[src/rtl/i_arb_pkg.sv]
// i_arb_pkg: shared interconnect definitions for the i_arb two-port packet arbiter.
// Holds the FSM state encoding, the header route field bounds and the buffer beat layout.
package i_arb_pkg;

  localparam int DATA_W   = 64;
  // Buffer beat layout: {TLAST, unused, TDATA}
  localparam int BEAT_W   = 66;
  localparam int ROUTE_HI = 55;
  localparam int ROUTE_LO = 48;
  localparam int CNT_W    = 16;

  typedef enum logic [1:0] {
    IDLE  = 2'd0,
    LOCK0 = 2'd1,
    LOCK1 = 2'd2
  } arb_state_e;

  // Shift the source port index into the LSB of the route field; the route MSB falls off.
  function automatic logic [DATA_W-1:0] insert_route(input logic [DATA_W-1:0] data,
                                                     input logic              port);
    logic [DATA_W-1:0] r;
    r = data;
    r[ROUTE_HI:ROUTE_LO] = {data[ROUTE_HI-1:ROUTE_LO], port};
    return r;
  endfunction

endpackage

[src/rtl/arb_skid_buf.sv]
// arb_skid_buf: 2-entry valid/ready FIFO used as the i_arb output buffer.
// in_ready is held low while rst is asserted so nothing is accepted during reset.
module arb_skid_buf
  import i_arb_pkg::*;
#(
  parameter int W = BEAT_W
) (
  input  logic         clk,
  input  logic         rst,
  input  logic         in_valid,
  output logic         in_ready,
  input  logic [W-1:0] in_data,
  output logic         out_valid,
  input  logic         out_ready,
  output logic [W-1:0] out_data
);

  logic [W-1:0] mem_q [2];
  logic [W-1:0] mem_d [2];
  logic         wr_ptr_q, wr_ptr_d;
  logic         rd_ptr_q, rd_ptr_d;
  logic [1:0]   cnt_q, cnt_d;
  logic         push, pop;

  assign in_ready  = ~rst & (cnt_q != 2'd2);
  assign out_valid = (cnt_q != 2'd0);
  assign out_data  = mem_q[rd_ptr_q];
  assign push      = in_valid & in_ready;
  assign pop       = out_valid & out_ready;

  // Next storage, pointers and occupancy from this cycle's push/pop
  always_comb begin
    mem_d    = mem_q;
    wr_ptr_d = wr_ptr_q;
    rd_ptr_d = rd_ptr_q;
    if (push) begin
      mem_d[wr_ptr_q] = in_data;
      wr_ptr_d        = ~wr_ptr_q;
    end
    if (pop) begin
      rd_ptr_d = ~rd_ptr_q;
    end
    cnt_d = cnt_q + {1'b0, push} - {1'b0, pop};
  end

  // Buffer registers; reset empties the FIFO
  always_ff @(posedge clk or posedge rst) begin
    if (rst) begin
      mem_q[0] <= '0;
      mem_q[1] <= '0;
      wr_ptr_q <= 1'b0;
      rd_ptr_q <= 1'b0;
      cnt_q    <= 2'd0;
    end else begin
      mem_q    <= mem_d;
      wr_ptr_q <= wr_ptr_d;
      rd_ptr_q <= rd_ptr_d;
      cnt_q    <= cnt_d;
    end
  end

endmodule

[src/rtl/i_arb.sv]
// i_arb: two-input packet arbiter merging whole packets onto one output stream.
// Alternating priority between ports, optional route-field insertion (ADD_ROUTE),
// per-port grant counters built only when I_ARB_STATS_EN is defined.
module i_arb
  import i_arb_pkg::*;
#(
  parameter int ADD_ROUTE = 0
) (
  input  logic              clk,
  input  logic              reset,
  input  logic              I0_TVALID,
  output logic              I0_TREADY,
  input  logic [DATA_W-1:0] I0_TDATA,
  input  logic              I0_TLAST,
  input  logic              I1_TVALID,
  output logic              I1_TREADY,
  input  logic [DATA_W-1:0] I1_TDATA,
  input  logic              I1_TLAST,
  output logic              O_TVALID,
  input  logic              O_TREADY,
  output logic [DATA_W-1:0] O_TDATA,
  output logic              O_TLAST,
  output logic [CNT_W-1:0]  GNT0_CNT,
  output logic [CNT_W-1:0]  GNT1_CNT
);

  arb_state_e        state_q, state_d;
  logic              last_grant_q, last_grant_d;
  logic              sel, sel_en;
  logic              buf_ready;
  logic              acc_valid, acc_last, accept, hdr_accept;
  logic [DATA_W-1:0] acc_data, fwd_data;
  logic [BEAT_W-1:0] buf_in, buf_out;
  logic              unused_pad;

  // Port selection, handshake and next state
  always_comb begin
    state_d      = state_q;
    last_grant_d = last_grant_q;
    sel          = 1'b0;
    sel_en       = 1'b0;
    case (state_q)
      IDLE: begin
        sel_en = I0_TVALID | I1_TVALID;
        sel    = (I0_TVALID & I1_TVALID) ? ~last_grant_q : I1_TVALID;
      end
      LOCK0: begin
        sel_en = 1'b1;
        sel    = 1'b0;
      end
      LOCK1: begin
        sel_en = 1'b1;
        sel    = 1'b1;
      end
      default: state_d = IDLE;
    endcase
    acc_valid  = sel ? I1_TVALID : I0_TVALID;
    acc_last   = sel ? I1_TLAST  : I0_TLAST;
    acc_data   = sel ? I1_TDATA  : I0_TDATA;
    accept     = sel_en & acc_valid & buf_ready;
    hdr_accept = accept & (state_q == IDLE);
    if (hdr_accept) begin
      last_grant_d = sel;
      if (!acc_last) begin
        state_d = sel ? LOCK1 : LOCK0;
      end
    end else if (accept && acc_last) begin
      state_d = IDLE;
    end
  end

  assign I0_TREADY = buf_ready & sel_en & ~sel;
  assign I1_TREADY = buf_ready & sel_en & sel;

  // Header route rewrite; every other beat passes untouched
  always_comb begin
    fwd_data = acc_data;
    if ((ADD_ROUTE != 0) && (state_q == IDLE)) begin
      fwd_data = insert_route(acc_data, sel);
    end
  end

  assign buf_in = {acc_last, 1'b0, fwd_data};

  // Arbiter state; port 0 wins the first contested header after reset
  always_ff @(posedge clk or posedge reset) begin
    if (reset) begin
      state_q      <= IDLE;
      last_grant_q <= 1'b1;
    end else begin
      state_q      <= state_d;
      last_grant_q <= last_grant_d;
    end
  end

  arb_skid_buf #(
    .W(BEAT_W)
  ) u_buf (
    .clk      (clk),
    .rst      (reset),
    .in_valid (sel_en & acc_valid),
    .in_ready (buf_ready),
    .in_data  (buf_in),
    .out_valid(O_TVALID),
    .out_ready(O_TREADY),
    .out_data (buf_out)
  );

  assign O_TLAST    = buf_out[BEAT_W-1];
  assign O_TDATA    = buf_out[DATA_W-1:0];
  assign unused_pad = buf_out[DATA_W];

`ifdef I_ARB_STATS_EN
  logic [CNT_W-1:0] gnt0_cnt_q, gnt0_cnt_d;
  logic [CNT_W-1:0] gnt1_cnt_q, gnt1_cnt_d;

  // Count accepted headers per port, wrapping naturally
  always_comb begin
    gnt0_cnt_d = gnt0_cnt_q;
    gnt1_cnt_d = gnt1_cnt_q;
    if (hdr_accept) begin
      if (sel) gnt1_cnt_d = gnt1_cnt_q + CNT_W'(1);
      else     gnt0_cnt_d = gnt0_cnt_q + CNT_W'(1);
    end
  end

  // Grant counter registers
  always_ff @(posedge clk or posedge reset) begin
    if (reset) begin
      gnt0_cnt_q <= '0;
      gnt1_cnt_q <= '0;
    end else begin
      gnt0_cnt_q <= gnt0_cnt_d;
      gnt1_cnt_q <= gnt1_cnt_d;
    end
  end

  assign GNT0_CNT = gnt0_cnt_q;
  assign GNT1_CNT = gnt1_cnt_q;
`else
  assign GNT0_CNT = '0;
  assign GNT1_CNT = '0;
`endif

endmodule
[config.mk]
export PLATFORM = ihp-sg13g2
export DESIGN_NAME = i_arb
export DESIGN_NICKNAME = d
export VERILOG_FILES = /design/src/rtl/i_arb_pkg.sv /design/src/rtl/arb_skid_buf.sv /design/src/rtl/i_arb.sv
export SDC_FILE = /design/constraint.sdc
export NUM_CORES = 1
export LEC_CHECK = 0
export ABC_AREA = 1
export BUFFER_PORTS_ARGS = -buffer_cell sg13g2_buf_4
export CAP_MARGIN = 20
export CORE_ASPECT_RATIO = 0.9
export CORE_MARGIN = 25
export CORE_UTILIZATION = 50
export CTS_BUF_LIST = sg13g2_buf_2
export CTS_CLUSTER_DIAMETER = 30
export DETAILED_ROUTE_END_ITERATION = 8
export HOLD_SLACK_MARGIN = 0.05
export PLACE_DENSITY_LB_ADDON = 0.2
export SLEW_MARGIN = 20
export SYNTH_ARGS = -nofsm -noshare
export SYNTH_HDL_FRONTEND = slang
export SYNTH_SLANG_ARGS = --single-unit
[constraint.sdc]
create_clock -name clk -period 4.5 [get_ports clk]
set_input_delay 0.675 -clock clk [delete_from_list [all_inputs] [get_ports clk]]
set_output_delay 0.675 -clock clk [all_outputs]
set_load 0.03 [all_outputs]
### After elaboration in Yosys (flattened, before gate mapping)

Cells that the tools add are included.

| storage, ports and cells | value |
|---|---|
| bits of input ports | 135 |
| flip-flop bits (word level) | 139 |
| output and inout port bits | 100 |
| word-level logic and storage cells | 55 |

| operators by class | value |
|---|---|
| bitwise gates (word level) | 17 |
| equal/unequal tests | 3 |
| reduce and logical (&&, ||, !) cells | 6 |
| add/subtract/negate cells | 2 |
| order comparisons | 3 |
| muxes and demuxes | 17 |

Operators with widths:

| operator | number |
|---|---|
| two-way mux 66 bit | 4 |
| bitwise mux 132 bit | 1 |
| demux 66 bit (select 1 bit) | 1 |
| two-way mux 64 bit | 1 |
| two-way mux 2 bit | 5 |
| AND 1 bit | 9 |
| NOT 1 bit | 5 |
| greater-or-equal comparator 2 bit (second input constant) | 2 |
| NOT 1 -> 2 bit | 2 |
| case mux 1 bit (2 select lines) | 2 |
| two-way mux 1 bit | 3 |
| OR reduction 3 bit | 1 |
| adder 2 x 1 -> 2 bit | 1 |
| equality test 2 x 1 -> 1 bit (second input constant) | 1 |
| equality test 2 bit (second input constant) | 1 |
| logical AND 1 bit | 2 |
| zero test 2 bit | 1 |
| less-than comparator 2 x 1 -> 1 bit (second input constant) | 1 |
| inequality test 2 bit (second input constant) | 1 |
| nonzero test 2 bit | 1 |
| OR reduction 2 bit | 1 |
| subtractor 2 x 1 -> 2 bit | 1 |
| OR 1 bit | 1 |

### Logic depth before layout (Yosys ltp)

Gate-level depths: netlist of run 1.

| depth | value |
|---|---|
| depth after elaboration | 9 |
| mapped depth | 13 |
| gate-level depth less buffers | 9 |

### By module

From an unflattened synthesis of run 1, not the netlist that was laid out.

| second synthesis, totals | value |
|---|---|
| cell total of the unflattened synthesis | 744 |
| area, all modules | 13678.8 sq um |

Modules (own cells, without submodules):

| module | sequential area each (sq um) | times used | cells each | area an instance (sq um) |
|---|---|---|---|---|
| arb_skid_buf | 6662.5 | 1 | 599 | 11595.8 |
| i_arb | 147.0 | 1 | 145 | 2082.9 |

### Worst setup path after synthesis of run 1

No wires, ideal clock.

| path | value |
|---|---|
| path kind | input -> output |
| start | input port reset |
| end | output port I0_TREADY |
| cell stages on the path | 5 |
| required time | 3825 ps |
| path buffers | 0 |
| data arrival time | 3354 ps |
| setup slack | 471 ps |
| cells stage by stage | inv_1 > nand3_1 > nor2b_1 > inv_1 > nor2_1 |

| on the way | value |
|---|---|
| longest elaborated chain between the ends | 4 |

Ends and longest elaborated chain:

| item | line | text |
|---|---|---|
| start, declared | i_arb.sv:10 | `input logic reset,` |
| NOT 1 bit | arb_skid_buf.sv:25 | `assign in_ready = ~rst & (cnt_q != 2'd2);` |
| AND 1 bit | arb_skid_buf.sv:25 |  |
| AND 1 bit (2 in a row) | i_arb.sv:72 | `assign I0_TREADY = buf_ready & sel_en & ~sel;` |
| end, declared | i_arb.sv:12 | `output logic I0_TREADY,` |

Every way passes these cells.

### Final worst setup path of run 1

| path | value |
|---|---|
| start | register u_buf.rd_ptr_q |
| end | output port O_TDATA[33] |

| on the way | value |
|---|---|
| longest elaborated chain between the ends | 4 |

Ends and longest elaborated chain:

| item | line | text |
|---|---|---|
| start, declared | arb_skid_buf.sv:21 | `logic rd_ptr_q, rd_ptr_d;` |
| start signal, assigned | arb_skid_buf.sv:57 | `rd_ptr_q <= rd_ptr_d;` |
| NOT 1 -> 2 bit (implied by the code) | arb_skid_buf.sv:27 | `assign out_data = mem_q[rd_ptr_q];` |
| two-way mux 66 bit (implied by the code) (3 in a row) | arb_skid_buf.sv:27 |  |
| end, declared | i_arb.sv:21 | `output logic [DATA_W-1:0] O_TDATA,` |

Every way passes these cells. The select of a mux whose other input is x is not followed.

==> results.toml, run 1 <==
[critical_path]
criticalPathCategory = "flip-flop to primary output"
arrival_ns = 1.98
path_max_fanout = 8
cp-start-kind = "flip-flop"
cp.required_ns = 3.83
r2r_slack_ns = 2.58
worst_setup_path_end_kind = "primary output"

[die]
nWellTaps = 0
initial_core_util = 0.514
die-area_mm2 = 0.0439
rows = 39
die_h_um = 201
core_area_mm2 = 0.0247
pin_count = 235
fp.dieW_um = 218

[clock_network]
cts_hold_buffers = 0
clockBufferDepth = 3
insertion_delay_ns = 0.42
ctsResizeCount = 0
htree_levels = 5
cts_root_buffer = "buf_2"
cts_tree = "built"
cts_setup_buffers = 0
clock-sinks = 137
numCtsBuffers = 49
clk_pin_slew_ns = 0.06

[detailed_routing]
wl_um = 28400
via_per_inst = 5.63
final_antenna_net_count = 0
drt_iter0_drc = 301
dr.pass1.iters = 4
num_vias = 5772
wl_per_cell_um = 27.7
drc = 0

[timing]
drv_fanout = 1
clock_skew_ns = 0.0178
hold_viol_final = 0
worst_slew_pin_slew_ns = 0.239
period_needed_ns = 2.65
finalSetupViolations = 0
fin_crit_sh = 0.589
slew_headroom = 0.905
maxSlewViolCount = 0
fmax_mhz = 377
fin_tns_setup_ns = 0
rsz0062_at_grt = "no"

[grt]
grt_max_degree = 17
antenna_found_initial = 0
grt_util_all_layers = 0.0858
gr-total-overflow = 0
grt_pass1_vias = 6240
grt_pass1_wl_um = 43100

[place]
placed_area_mm2 = 0.0155
hpwl_um = 23300
portBuffers = 202
gp_congestion = 0.578
place_inst = 968

[power]
seqPwrFrac = 0.494
vdd_drop_max_v = 0.0120
power.share.clock = 0.099
powerDensity_mw_per_mm2 = 331
p_sw_frac = 0.318
power.total_mw = 5.28
pwr-share-comb = 0.407
p_leak_nw = 660
p_int_mw = 3.60
p_switching_mw = 1.68

[yosys]
syn_area_per_cell_um2 = 17.4
postSynthCellCount = 729
synth_area_leaders = "dfrbpq_1, o21ai_1, mux2_1"
synthFlopType = "dfrbpq_1"
ys_ff_latch = 137
synth_top_cell_by_area = "dfrbpq_1"
yosys.area.top_type_share = 0.528
ys_seq_area_frac = 0.528
syn_area_mm2 = 0.0127
yosysWarnings = 1
yosysUniqueCellTypes = 22

[final_layout]
num_antenna_cells = 0
final_cell_area_mm2 = 0.0160
drive_gt1_frac = 0.252
fin_util = 0.646
instances_no_fill = 1026
synthToLayoutAreaGrowth_pct = 25.6
layout.nets = 1154

[hold_path]
hp-class = "flip-flop to flip-flop"

[outcome]
violations = "max-fanout violations"
status = "finished, violations left"

[flow_run]
cap_viol_max_count = 0
[power by group through the flow]
stage / Sequential (mW) / Clock (mW) / Combinational, mW
global route: 2.65 / 0.585 / 2.35
finish: 2.61 / 0.522 / 2.15
global placement: 2.61 / 0 / 2.13
CTS: 2.61 / 0.528 / 2.18
floorplan: 2.58 / 0 / 1.44
detailed placement: 2.64 / 0 / 2.17
[per-layer routing]
metal	wire, µm	share of wire	global-route usage	vias up
Metal5	35	0.0012	0	-
Metal4	445	0.016	0	2
Metal3	12600	0.44	0.139	70
Metal2	15300	0.54	0.213	2631
Metal1	-	-	-	3069
[cell families after synthesis]
logic type | after synthesis | share of synthesized area
simple gates | 229 | 0.143
flops | 137 | 0.528
mux | 65 | 0.0929
xor+xnor | 4 | 0.00457
other cells | 1 | 0.000571
buf+inv | 93 | 0.0873
compound gates | 200 | 0.143
[final cells by class]
type                    count  area [µm²]
tie cells                  32         232
repair buffers            293        3590
clock buffers              49         445
multi-input cells         498        4870
flip-flops and latches    137        6710
fillers                  1261        8750
clock inverters             9        49.0
inverters                   8        45.4
[cell usage after synthesis, types with 2 or more instances]
cell	instances
xnor2_1	2
nand2_2	3
nand3_1	6
buf_4	2
nand2b_1	64
buf_1	53
nor2_1	6
mux2_1	65
buf_2	7
xor2_1	2
buf_16	2
dfrbpq_1	137
a21oi_1	3
nor2b_2	2
nor2b_1	2
nand2_1	145
o21ai_1	197
inv_1	7
buf_8	21
[worst max-delay path: stages (launching register included)]
cell	delay [ns]
dfrbpq_1	0.32
buf_2	0.19
buf_1	0.19
buf_1	0.25
buf_1	0.27
mux2_1	0.23
buf_4	0.10
[layout by cell type (no fill, tap or decap)]
cell and instances:
tielo 32, nor2b_2 2, a21oi_1 3, nor2b_1 2
inv_2 1, buf_4 202, nand2_1 145, nand2b_1 64
nand2_2 3, xnor2_1 2, buf_1 90, inv_1 16
buf_2 50, nand3_1 6, mux2_1 65, o21ai_1 197
dfrbpq_1 137, xor2_1 2, nand2b_2 1, nor2_1 6
[metrics by stage]
stage,setup WS [ns],hold slack (ns)
6_report,1.85,0.290
5_1_grt,1.64,0.309
4_1_cts,1.78,0.296
3_5_place_dp,2.02,0.281
3_3_place_gp,2.07,0.277
2_1_floorplan,0.471,0.266
[state kept, by name, summed over array words and instances, names as in the netlist]
| register | cells |
|---|---|
| last_grant_q | 1 |
| state_q | 2 |
| u_buf.cnt_q | 2 |
| u_buf.mem_q | 130 |
| u_buf.rd_ptr_q | 1 |
| u_buf.wr_ptr_q | 1 |
[final timing paths]
| check | from | endpoint | cells after the start |
|---|---|---|---|
| min | u_buf.mem_q[5] | u_buf.mem_q[5] | 2 |
| min in group asynchronous | reset | u_buf.mem_q[43] | 2 |
| max reg2reg | state_q[0] | u_buf.mem_q[36] | 13 |
| max | u_buf.rd_ptr_q | O_TDATA[33] | 6 |
| min reg2reg | u_buf.mem_q[5] | u_buf.mem_q[5] | 2 |
| max in group asynchronous | reset | u_buf.mem_q[69] | 7 |
Note: power is estimated with default switching activity, not from simulation.
==> run 2, diff against run 1 <==
- clock period: 4.5 -> 2.69 ns (I/O delays scaled with it)
==> results.toml, run 2 (synthesis gave the netlist of run 1 again) <==
[grt]
grt_max_degree = 17
gr-total-overflow = 0
grt_util_all_layers = 0.0869
antenna_found_initial = 0
grt_pass1_vias = 6374
grt_pass1_wl_um = 43600

[detailed_routing]
wl_um = 28700
wl_per_cell_um = 27.9
via_per_inst = 5.64
drt_iter0_drc = 293
dr.pass1.iters = 4
num_vias = 5798
drc = 0
final_antenna_net_count = 0

[timing]
finalSetupViolations = 0
fin_tns_setup_ns = 0
maxSlewViolCount = 0
fin_crit_sh = 0.749
fmax_mhz = 496
clock_skew_ns = 0.0189
rsz0062_at_grt = "no"
drv_fanout = 1
hold_ws_ns = 0.181
worst_slew_pin_slew_ns = 0.251
slew_headroom = 0.900
hold_viol_final = 0
setup_slack_ns = 0.674
period_needed_ns = 2.02

[clock_network]
htree_levels = 5
numCtsBuffers = 49
cts_hold_buffers = 0
clockBufferDepth = 3
clock-sinks = 137
insertion_delay_ns = 0.42
cts_root_buffer = "buf_2"
clk_pin_slew_ns = 0.06
cts_tree = "built"
ctsResizeCount = 0
cts_setup_buffers = 0

[die]
die-area_mm2 = 0.0439
die_h_um = 201
pin_count = 235
initial_core_util = 0.514
nWellTaps = 0
core_area_mm2 = 0.0247
rows = 39
fp.dieW_um = 218

[final_layout]
largest_reg_flops = 130
final_common_cell = "buf_4"
num_antenna_cells = 0
synthToLayoutAreaGrowth_pct = 25.8
layout.nets = 1156
top_regs = "u_buf.mem_q (130), state_q (2), u_buf.cnt_q (2)"
regMostFlops = "u_buf.mem_q"
drive_gt1_frac = 0.255
instances_no_fill = 1028
layout_common_cells = "buf_4, o21ai_1, nand2_1"

[place]
place_inst = 970
hpwl_um = 23600
pre_cts_slack_ns = 0.715
portBuffers = 202
gp_congestion = 0.598

[critical_path]
cp_slowest_stage_delay_ns = 0.33
arrival_ns = 1.61
path_buf_inv = 3
cp.required_ns = 2.29
path_max_fanout = 8
critPathTopFamily = "buffers and inverters"
cp-start-kind = "flip-flop"
worst_setup_path_end_kind = "primary output"
crit_top_cell = "buf_1"
crit_slowest_cell = "dfrbpq_1"
crit_path_cell_trace = "buf_1, buf_1, mux2_1, buf_4"
criticalPathCategory = "flip-flop to primary output"

[power]
powerDensity_mw_per_mm2 = 554
power.total_mw = 8.85
vdd_drop_max_v = 0.00977
p_leak_nw = 658

[hold_path]
hp-class = "primary input to asynchronous set/reset pin"

[flow_run]
cap_viol_max_count = 0

[outcome]
status = "finished, violations left"
violations = "max-fanout violations"
run 2: cell types whose count changed in the layout (fill, tap and decap cells not counted):
| cell | previous run | this run |
|---|---|---|
| inv_1 | 16 | 15 |
| buf_2 | 50 | 51 |
| inv_2 | 1 | 2 |
| buf_4 | 202 | 203 |
run 2: cell type report:
class                   instances  area, µm²
fillers                      1245       8720
tie cells                      32        232
flip-flops and latches        137       6710
clock inverters                 9       49.0
inverters                       8       47.2
clock buffers                  49        445
multi-input cells             498       4870
repair buffers                295       3620
run 2: final timing paths:
check | startpoint | endpoint | slack (ns) | depth (start not counted)
min | reset | state_q[1] | 0.18 | 2
max reg2reg | state_q[0] | u_buf.mem_q[103] | 0.97 | 11
min in group clk | O_TREADY | u_buf.rd_ptr_q | 0.19 | 3
max | u_buf.rd_ptr_q | O_TDATA[36] | 0.67 | 4
max in group asynchronous | reset | u_buf.mem_q[28] | 1.15 | 8
min reg2reg | u_buf.mem_q[101] | u_buf.mem_q[101] | 0.29 | 2
run 2: power breakdown:
part / switching [mW] / total, mW / internal [mW]
registers: 0.320 / 4.37 / 4.05
logic: 2.00 / 3.62 / 1.62
clock network: 0.491 / 0.858 / 0.367
total: 2.81 / 8.85 / 6.04
run 2: metrics by stage:
stage               area, µm²  utilization
global route            16000        0.647
finish                  16000        0.647
global placement        15500        0.627
floorplan               12900            -
detailed placement      15500        0.627
CTS                     16000        0.647
run 2: worst register-to-register path: cells and delay by family, from the launching register on:
family | cells | stage delay [ns]
buffers and inverters | 3 | 0.52
and+or+nand+nor | 7 | 0.78
DFF | 1 | 0.23
AOI/OAI and AO/OA | 1 | 0.05
run 2: metal layers:
| layer | GRT usage | up-vias | wire [µm] |
|---|---|---|---|
| Metal1 | - | 3073 | - |
| Metal2 | 0.214 | 2668 | 15400 |
| Metal3 | 0.142 | 57 | 12900 |
| Metal4 | 0.000513 | 0 | 380 |
| Metal5 | 0 | - | 0 |
==> run 3, diff against run 2 <==
- ABC_AREA: 1 -> 0
- clock period: 2.69 -> 2 ns (I/O delays scaled with it)
==> results.toml, run 3 <==
[outcome]
status = "finished, violations left"
violations = "max-fanout violations"

[final_layout]
num_antenna_cells = 0
fillers = 1123
instances_no_fill = 798
layout_common_cells = "mux2_1, buf_4, dfrbpq_1"
final_cell_area_mm2 = 0.0161
drive_gt1_frac = 0.333
multiInputGateArea_mm2 = 0.00506
seq_area_mm2 = 0.00671
layout.nets = 926
final_common_cell = "mux2_1"
largest_reg_flops = 130
synthToLayoutAreaGrowth_pct = 29.5
top_regs = "u_buf.mem_q (130), state_q (2), u_buf.cnt_q (2)"
regMostFlops = "u_buf.mem_q"

[yosys]
yosysWarnings = 1
synth_most_common_cell = "mux2_1"
syn_area_per_cell_um2 = 24.9
syn_area_mm2 = 0.0124
synth_area_leaders = "dfrbpq_1, mux2_1, buf_1"
synthFlopType = "dfrbpq_1"
ys_ff_latch = 137
postSynthCellCount = 499
yosys.area.top_type_share = 0.541
synth_common_cells = "mux2_1, dfrbpq_1, buf_1"
ys_seq_area_frac = 0.541
yosysUniqueCellTypes = 24
synth_top_cell_by_area = "dfrbpq_1"

[timing]
drv_fanout = 1
clock_skew_ns = 0.0183
fin_tns_setup_ns = 0
maxSlewViolCount = 0
finalSetupViolations = 0
fin_crit_sh = 0.902
hold_ws_ns = 0.150
hold_viol_final = 0
worst_slew_pin_slew_ns = 0.342
slew_headroom = 0.863
rsz0062_at_grt = "no"
period_needed_ns = 1.80
fmax_mhz = 554

[grt]
use_metal3 = 0.134
use_metal4 = 0
grt_util_all_layers = 0.0834
grt_pass1_vias = 5290
grt_max_degree = 17
gr-total-overflow = 0
antenna_found_initial = 0
grt_pass1_wl_um = 40400
top_usage_layer = "Metal2"
use_metal2 = 0.209

[clock_network]
insertion_delay_ns = 0.42
clock-sinks = 137
clockBufferDepth = 3
cts_root_buffer = "buf_2"
clk_pin_slew_ns = 0.05
numCtsBuffers = 49
cts_tree = "built"
htree_levels = 5

[die]
fp.dieW_um = 216
rows = 39
initial_core_util = 0.510
core_area_mm2 = 0.0243
pin_count = 235
die-area_mm2 = 0.0431
die_h_um = 199
nWellTaps = 0

[critical_path]
cp.required_ns = 1.70
path_max_fanout = 8
arrival_ns = 1.50
r2r_end = "u_buf.mem_q[45]"
cp-start-kind = "flip-flop"
r2r_cells = 6
worst_setup_path_end_kind = "primary output"
r2r_slack_ns = 0.49
r2r_start = "state_q[1]"
criticalPathCategory = "flip-flop to primary output"

[detailed_routing]
metal2Wirelength_um = 15200
metal3WireLength_um = 12000
drc = 0
wl_um = 27300
via_per_inst = 5.72
dr.pass1.iters = 4
final_antenna_net_count = 0
drt_iter0_drc = 199
num_vias = 4566
route.metal4.wl_um = 150
wl_per_cell_um = 34.3

[power]
p_leak_nw = 651
power.total_mw = 13.0
vdd_drop_max_v = 0.00585
powerDensity_mw_per_mm2 = 807

[hold_path]
hp-class = "primary input to flip-flop"
whs_path_depth = 3
hold_path_end = "u_buf.wr_ptr_q"
hold_start = "reset"

[place]
place_inst = 737
portBuffers = 202
hpwl_um = 22500
gp_congestion = 0.587
placed_area_mm2 = 0.0155

[flow_run]
cap_viol_max_count = 0
## run 3: critical path, cell delays in order (launching register included)
cell and delay (ns):
dfrbpq_1 0.33, buf_2 0.21, buf_1 0.23, mux2_1 0.22, buf_4 0.10
## run 3: per-layer routing
layer	part of all wire	vias to the layer above
Metal5	0	-
Metal1	-	2413
Metal3	0.44	31
Metal2	0.56	2122
Metal4	0.0055	0
## run 3: cells by family (layout without fill, tap and decap cells)
family | count (synthesis) | count (layout) | share of synthesized area
AO/OA/AOI/OAI | 8 | 8 | 0.00760
XOR/XNOR | 3 | 3 | 0.00351
buffers and inverters | 68 | 336 | 0.0506
flip-flops | 137 | 137 | 0.541
multiplexers | 261 | 261 | 0.382
other | 1 | 32 | 0.000585
AND/OR/NAND/NOR | 21 | 21 | 0.0149
## run 3: metrics by stage
step | setup slack (ns) | util
3_3_place_gp | 0.358 | 0.638
5_1_grt | 0.0135 | 0.660
4_1_cts | 0.150 | 0.659
6_report | 0.195 | 0.660
3_5_place_dp | 0.337 | 0.638
2_1_floorplan | 0.296 | -
## run 3: how the worst max path moves through the flow
stage / start / to / cells after the start / slack (ns)
after floorplan: reset / last_grant_q / 1 / 0.30
after global placement: I0_TVALID / u_buf.mem_q[47] / 7 / 0.36
after detailed placement: I1_TVALID / u_buf.mem_q[45] / 7 / 0.34
after CTS: u_buf.rd_ptr_q / O_TDATA[20] / 4 / 0.15
after global routing: u_buf.rd_ptr_q / O_TDATA[23] / 4 / 0.01
final: u_buf.rd_ptr_q / O_TDATA[36] / 4 / 0.20
## run 3: area by class of cell
cell class	count	area share
inverter	5	0.00181
clock buffer	49	0.0277
timing repair buffer	273	0.221
multi-input combinational	293	0.315
tie	32	0.0145
clock inverter	9	0.00305
sequential	137	0.418
## run 3: report_power, final
group,switching (mW),internal [mW]
Sequential,0.490,5.60
Clock,0.669,0.494
Combinational,2.57,3.15
## run 3: what timing repair did
item | in CTS | in global routing
setup buffers | 0 | 0
gates resized for setup | 0 | 0
hold buffers | 2 | 1
endpoints found under the hold margin | 2 | 2
